[config.mk]
export PLATFORM = ihp-sg13g2
export DESIGN_NAME = instr_fetch_mem
export DESIGN_NICKNAME = d
export VERILOG_FILES = /design/src/rtl/instr_fetch_mem.sv
export SDC_FILE = /design/constraint.sdc
export NUM_CORES = 2
export LEC_CHECK = 0
export BUFFER_PORTS_ARGS = -buffer_cell sg13g2_buf_2
export CAP_MARGIN = 5
export CORE_MARGIN = 24
export CORE_UTILIZATION = 60
export CTS_CLUSTER_DIAMETER = 120
export DETAILED_ROUTE_END_ITERATION = 8
export PLACE_DENSITY = 0.79
export SYNTH_ARGS = -nofsm -noshare
export SYNTH_HDL_FRONTEND = slang
export SYNTH_SLANG_ARGS = --single-unit
[constraint.sdc]
create_clock -name clk -period 4 [get_ports clk]
set_input_delay 0.2 -clock clk [delete_from_list [all_inputs] [get_ports clk]]
set_output_delay 0.2 -clock clk [all_outputs]
set_load 0.02 [all_outputs]
[src/rtl/instr_fetch_mem.sv]
// IF-stage instruction memory: one-cycle registered fetch behind a valid/ready port,
// stallable/flushable response, program-load port and a clear-to-HALT sweep after reset.
module instr_fetch_mem #(
  parameter int unsigned       DATA_W      = 32,
  parameter int unsigned       ADDR_W      = 32,
  parameter int unsigned       DEPTH       = 128,
  parameter logic [DATA_W-1:0] HALT_WORD   = DATA_W'(32'hFC00_0000),
  parameter logic [DATA_W-1:0] BUBBLE_WORD = '0
) (
  input  logic                     clk,
  input  logic                     rst_n,
  input  logic                     req_valid,
  input  logic [ADDR_W-1:0]        req_addr,
  output logic                     req_ready,
  output logic                     rsp_valid,
  input  logic                     rsp_stall,
  input  logic                     flush,
  output logic [DATA_W-1:0]        instr,
  output logic [5:0]               ctr,
  output logic [5:0]               funcode,
  output logic                     fault,
  input  logic                     ld_we,
  input  logic [$clog2(DEPTH)-1:0] ld_addr,
  input  logic [DATA_W-1:0]        ld_data,
  output logic                     ld_ready,
  output logic                     busy
);

  localparam int unsigned      IDX_W    = $clog2(DEPTH);
  localparam logic [IDX_W-1:0] LAST_IDX = IDX_W'(DEPTH - 1);

  typedef enum logic {
    ST_CLEAR,
    ST_RUN
  } state_e;

  state_e            state, state_nxt;
  logic [IDX_W-1:0]  clr_cnt;
  logic [DATA_W-1:0] mem [DEPTH];

  logic              rsp_valid_q;
  logic              fault_q;
  logic [DATA_W-1:0] instr_q;

  logic              in_run;
  logic              hold;
  logic              accept;
  logic [IDX_W-1:0]  rd_idx;
  logic              addr_sentinel;
  logic              addr_bad;
  logic [DATA_W-1:0] rd_word;
  logic              rd_fault;

  // ---------------------------------------------------------------------------
  // Control FSM
  // ---------------------------------------------------------------------------
  always_ff @(posedge clk) begin
    // NOTE: sequential state uses non-blocking assignments so every register
    // samples pre-edge values regardless of block ordering.
    if (!rst_n) begin
      state   <= ST_CLEAR;
      clr_cnt <= '0;
    end else begin
      state <= state_nxt;
      if (state == ST_CLEAR) clr_cnt <= clr_cnt + IDX_W'(1);
    end
  end

  always_comb begin
    // NOTE: every output of this block gets a default first so no path leaves
    // a signal unassigned, which would infer a latch.
    state_nxt = state;
    busy      = 1'b1;
    ld_ready  = 1'b0;
    in_run    = 1'b0;
    unique case (state)
      ST_CLEAR: if (clr_cnt == LAST_IDX) state_nxt = ST_RUN;
      ST_RUN: begin
        busy     = 1'b0;
        ld_ready = 1'b1;
        in_run   = 1'b1;
      end
      default: state_nxt = ST_CLEAR;
    endcase
  end

  assign hold      = rsp_valid_q & rsp_stall;
  assign req_ready = in_run & ~hold;
  assign accept    = req_valid & req_ready;

  // ---------------------------------------------------------------------------
  // Address decode and read
  // ---------------------------------------------------------------------------
  assign rd_idx        = req_addr[IDX_W+1:2];
  assign addr_sentinel = (req_addr == {{(ADDR_W-2){1'b1}}, 2'b00});
  assign addr_bad      = (req_addr[1:0] != 2'b00) | (|req_addr[ADDR_W-1:IDX_W+2]);

  // The PC-init sentinel is out of range too, so it must win over the fault path.
  always_comb begin
    rd_word  = mem[rd_idx];
    rd_fault = 1'b0;
    if (addr_sentinel) begin
      rd_word = HALT_WORD;
    end else if (addr_bad) begin
      rd_word  = HALT_WORD;
      rd_fault = 1'b1;
    end
  end

  // ---------------------------------------------------------------------------
  // Storage: the clear sweep and program loads share the single write port
  // ---------------------------------------------------------------------------
  always_ff @(posedge clk) begin
    // NOTE: the array has no reset branch so it maps to RAM; the CLEAR sweep
    // initialises it instead.
    if (rst_n) begin
      if (state == ST_CLEAR) mem[clr_cnt] <= HALT_WORD;
      else if (ld_we)        mem[ld_addr] <= ld_data;
    end
  end

  // ---------------------------------------------------------------------------
  // Response register: flush beats stall, stall beats a new fetch
  // ---------------------------------------------------------------------------
  always_ff @(posedge clk) begin
    if (!rst_n) begin
      rsp_valid_q <= 1'b0;
      instr_q     <= HALT_WORD;
      fault_q     <= 1'b0;
    end else if (flush) begin
      rsp_valid_q <= 1'b0;
      instr_q     <= BUBBLE_WORD;
      fault_q     <= 1'b0;
    end else if (hold) begin
      rsp_valid_q <= rsp_valid_q;
    end else if (accept) begin
      rsp_valid_q <= 1'b1;
      instr_q     <= rd_word;
      fault_q     <= rd_fault;
    end else begin
      rsp_valid_q <= 1'b0;
    end
  end

  assign rsp_valid = rsp_valid_q;
  assign instr     = instr_q;
  assign fault     = fault_q;
  assign ctr       = instr_q[31:26];
  assign funcode   = instr_q[5:0];

endmodule

[Word-level counts from Yosys, hierarchy flattened]
Memories as Yosys holds them, arrays and structs flattened.
Index checks and enable logic that the tools add are counted.
Operators by class
  add/subtract/negate cells: 1
  equality and inequality tests: 3
  muxes and demuxes: 21
  bitwise gates (word level): 6
  reductions and logical operators: 7
Operator list (number)
  $mux W32: 6
  $eq A32 B32 Y1 const B: 1
  $reduce_or A32 Y1: 1
  $reduce_or A23 Y1: 1
  $mux W1: 14
  $add A7 B1 Y7 const B: 1
  $eq A7 B7 Y1 const B: 1
  $mux W7: 1
  $reduce_and A2 Y1: 2
  $reduce_bool A2 Y1: 2
  $and A1 B1 Y1: 3
  $ne A2 B2 Y1 const B: 1
  $not A1 Y1: 2
  $reduce_or A2 Y1: 1
  $or A1 B1 Y1: 1
Word-level totals
  flip-flop bits (word level): 42
  RAM bits: 4096
  output and inout bits: 49
  memories kept: 1
Memory list
  mem: depth 128, bits a word 32, rd ports 1, clocked after memory_dff 0, wr ports 1, line 39  | logic [DATA_W-1:0] mem [DEPTH];

[Longest topological paths before layout]
  word-level depth: 7
  gate-level depth with buffers: 14
  depth with buffers taken out: 7

[Least setup slack after synthesis]
Ideal clock, no wire load.
  path type: register -> register
  from: reg state
  to: mem mem[22][14]
  library setup time: 0.126 ns
  arrival: 1.333 ns
  required time: 3.874 ns
  slack: 2.540 ns
  stages on the path, launching flop included: 14
  path buffers: 6
  clock period less this slack: 1.460 ns
  cell sequence: dfrbpq_1 > buf_16 > and3_2 > buf_8 > nand3_1 > nand2_2 > nor2b_2 > buf_8 > buf_16 > nand2_2 > buf_16 > buf_16 > nand2_2 > o21ai_1
On the way
  word-level cells in the longest chain between the ends: 5
Ends and longest elaborated chain
  from (decl): line 37  | state_e state, state_nxt;
  from (signal assigned): line 64  | state <= state_nxt;
  $mux W1: line 117  | if (state == ST_CLEAR) mem[clr_cnt] <= HALT_WORD;
  $mux W1: line 116  | if (rst_n) begin
  $mux W1 (not written as such): line 118  | else if (ld_we) mem[ld_addr] <= ld_data;
  $reduce_or A32 Y1 (no source line)
  $mux W32 (no source line) (tied with other cells)
  to (decl): line 39
Several ways; a longest one is shown, not always the timed one.

[Worst setup path after layout]
  from: reg state
  to: mem mem[40][21]
Same word-level chain as after synthesis.

==> metrics.sh <==
POSTSYNTHAREAPERCELL_UM2=22.3
VIA_COUNT_OF_THE_FIRST_GLOBAL_ROUTING_PASS=146000
FIRST_PASS_GRT_WIRE_LENGTH_UM=1230000
GP_CONGESTION=0.648
WORST_SETUP_PATH_END_KIND='flop'
POSTSYNTHCELLCOUNT=17200
CRIT_ARRIVAL_NS=3.91
POST_ROUTE_CELLS_DRIVE_ABOVE_1_SHARE_PCT=15.2
CP_NUM_CELLS=11
NETLIST-CELL-TYPE-COUNT=41
CTS_MADE_BUFFERS=716
FMAX_MHz=287
AREA_GROWTH_PCT=9.58
POWER.DENSITY_mW_PER_MM2=235
TIMING.CRITICAL_PATH.SLOWEST_CELL_DELAY_NS=0.70
CORE_REGION_AREA_MM2=0.635
DRT-TOTAL-WL_UM=870000
HOLD_BUFFERS=12
NUMNETS_FINAL=23100
FLOORPLAN.INITIALDENSITY_PCT=60.5
RSZ_0062_RAISED_AFTER_GLOBAL_ROUTING='false'
DRT_DRC_VIOLATIONS_LEFT=0
PATH_COMMON_CELL='buf_1'
WORST-ENDPOINT-REQUIRED_NS=4.42
DETAIL_ROUTE.WL_PER_CELL_UM=37.7
DIE_H_UM=848
FINAL-MAX-SLEW-VIOLATION-COUNT=0
DRT_FIRST_PASS_ITERS=8
TAPS=0
REPORT.FINAL.SETUP_VIOL=0
YS_DOMINANT_REG_CELL='dfrbpq_1'
SLEW-LIMIT-HEADROOM_PCT=52.0
SYNTH_SEQUENTIAL_AREA_RATIO_PCT=52.8
ROUTE.DETAILED.VIAS_PER_INST=6.57
SETUP.WORST_PATH.CLASS='flop to flop'
FINAL_PERIOD_MINUS_WORST_SETUP_SLACK_NS=3.49
CRIT_PATH_CELL_TRACE='buf_1, and3_2, buf_1, buf_1, buf_1, buf_1, nand2_1, buf_2, buf_1, buf_1, o21ai_1'
VIA_COUNT=152000
PATH_CLK_SLEW_NS=0.02
SYNTH-SEQ-CELLS=4138
MAXCAPVIOLCOUNT=0
HOLD_CLASS='input pin to flop'
HOLD-PATH-CELL-COUNT=3
DIE-WIDTH_UM=848
TIGHTESTPINTRANSITION_NS=1.20
GRT_MAX_DEGREE=17
YOSYS_WARNINGS=1
SHARE_CLK_OF_TOTAL_POWER_PCT=39.9
OUTCOME='finished, violations left'
CTS_SETUP_BUFFERS=0
KIND_OF_START_POINT_OF_THE_CRITICAL_PATH='flop'
SETUP_TOTAL_NEGATIVE_SLACK_NS=0
ANTENNA_FOUND_INITIAL=22
P_COMB_SHARE_PCT=3.1
CLOCKROOTBUFFER='buf_16'
POST-PLACE-CELLS=22300
HOLD_SLACK_NS=0.209
CLOCK_INSERTION_DELAY_AT_THE_LATER_PIN_OF_THE_SKEW_REPORT_NS=0.57
CPMAXSTAGEDELAYCELL='nand2_1'
MAX_FANOUT_VIOLATION_COUNT=5
NETLIST_AREA_MM2=0.384
PLACEMENT.IO_BUFFERS=125
STD_CELL_ROWS=210
POWER.NET_SWITCHING_mW=14.9
CTS_TREE='done'
SWITCHING_SHARE_PCT=15.0
LEAKAGEPOWER_nW=16400
PATH_MAX_FANOUT=8
CLOCK_TREE.HTREE_LEVEL_COUNT=7
DP_SLACK_NS=0.495
R2R_CELLS=11
FINALNONFILLERCELLS=23100
LONGEST_CLK_PATH_BUFS=5
CRITPATHTOPFAMILY='buffers and inverters'
DIEAREA_MM2=0.719
AGGREGATE_GLOBAL_ROUTING_OVERFLOW=0
FINAL_CORE_UTIL_PCT=66.3
CTS.SINKS=4138
FINALCLOCKSKEW_NS=0.0264
POWER.IR.VDD_WORST_mV=6.25
POST-DP-HPWL_UM=673000
ANTENNA_VIOLATING_NETS_POST_ROUTE=0
LAYOUT_SETUP_WS_NS=0.515
MIN_PERIOD_OVER_PERIOD_PCT=87.1
P_INT_mW=84.1
GRT_USE_TOTAL_PCT=15.0
PATH_BUF_INV=8
SHARE_SEQ_OF_TOTAL_POWER_PCT=57.1
FIRST_ITER_VIOLATIONS=12800
DESIGN.PORTCOUNT=126
TIMING.FINAL.HOLD_VIOLATIONS=0
FAILED_CHECKS='max-fanout violations'
POST_CTS_RESIZE_COUNT=0
-- flip-flops by register name (all words and copies together) (netlist names) --
register and cells:
fault 1, rsp_valid 1, mem 4096, state 1, instr 32, clr_cnt 7
-- path summary, 6_finish.rpt --
check                                     startpoint               endpoint  slack, ns
worst min register to register  mem[49][1]$_DFFE_PP_   mem[49][1]$_DFFE_PP_       0.28
worst min-delay path                      ld_data[4]   mem[99][4]$_DFFE_PP_       0.21
worst max register to register      state$_SDFF_PN0_  mem[40][21]$_DFFE_PP_       0.51
worst max-delay path                state$_SDFF_PN0_  mem[40][21]$_DFFE_PP_       0.51
-- cells by family after synthesis --
kind of cell | count (synthesis) | synth area share, %
AOI/OAI and AO/OA | 4853 | 11.7
xor gates and xnor gates | 6 | 0.0227
buffers and inverters | 1918 | 12.6
DFF | 4138 | 52.8
muxes | 1226 | 10.6
other | 1 | 0.00189
and+or+nand+nor | 5102 | 12.2
-- cell type report --
class,count,area [um2]
clock buffers,725,32900
clock inverters,4,23.6
flip-flops and latches,4138,203000
fillers,27800,214000
diodes,11,59.9
repair buffers,2843,22200
multi-input cells,11200,133000
tie cells,4138,30000
inverters,17,94.3
-- power groups by stage --
stage	registers [mW]	clock network [mW]	logic, mW
floorplan	56.9	0	2.48
global placement	56.9	0	2.85
detailed placement	56.9	0	2.87
CTS	56.5	39.2	2.89
global route	56.5	40.7	3.20
finish	56.5	39.5	3.05
-- cell usage after synthesis (2+ instances only) --
master	number	share of area [%]
nand2b_1	228	0.54
or2_1	5	0.012
nand2_1	2179	4.1
nor2b_2	8	0.026
mux2_1	296	1.4
a21oi_1	177	0.42
nor4_1	5	0.014
mux4_1	930	9.2
buf_4	304	1.1
nor2_1	32	0.060
or4_1	3	0.011
o21ai_1	4414	10
xor2_1	4	0.015
buf_2	227	0.54
and4_1	13	0.049
a21oi_2	6	0.023
xnor2_1	2	0.0076
buf_16	673	8.0
buf_8	384	2.4
nor2b_1	38	0.090
nor4_2	4	0.023
nand4_1	52	0.15
and3_1	9	0.030
nand3_1	74	0.17
nor3_1	15	0.035
and2_1	112	0.26
nand2_2	2286	6.5
a221oi_1	158	0.60
nor3_2	8	0.034
buf_1	313	0.59
a22oi_1	97	0.27
dfrbpq_1	4138	53
nor2_2	26	0.074
and3_2	2	0.0066
inv_1	16	0.023
-- worst min-delay path, stage by stage --
cell	delay, ns
buf_2	0.09
nand2_1	0.31
o21ai_1	0.12
-- layout by cell type, fill, tap and decap left out, types with 3 or more instances in the layout --
master / count
and3_1: 9
nor2_2: 26
a21oi_2: 6
antennanp: 11
a221oi_1: 158
buf_2: 347
nor3_1: 15
or2_1: 5
mux2_1: 296
nand2b_1: 228
and4_1: 13
buf_1: 2404
nor4_1: 5
nor3_2: 8
nand4_1: 52
buf_8: 20
tiehi: 4138
a22oi_1: 97
o21ai_1: 4414
a21oi_1: 177
xor2_1: 4
dlygate4sd3_1: 12
nor2b_2: 8
mux4_1: 930
nand2_1: 2179
buf_4: 60
or4_1: 3
nand2_2: 2286
nor4_2: 4
nor2b_1: 38
buf_16: 725
nand3_1: 74
and2_1: 112
inv_1: 19
nor2_1: 32
dfrbpq_1: 4138
-- metal layers --
| layer | track usage (%) | wire, um | up-vias |
|---|---|---|---|
| Metal1 | - | - | 71800 |
| Metal4 | 2.12 | 79300 | 498 |
| Metal3 | 24.0 | 377000 | 7422 |
| Metal2 | 34.7 | 404000 | 71900 |
| Metal5 | 0.393 | 9450 | - |
-- stage by stage --
step,power [mW],instance area [um2]
6_report,99.0,421000
5_1_grt,100,421000
3_3_place_gp,59.8,388000
3_5_place_dp,59.8,388000
4_1_cts,98.6,421000
2_1_floorplan,59.4,414000
No activity file was read; power rests on OpenSTA's default activity.
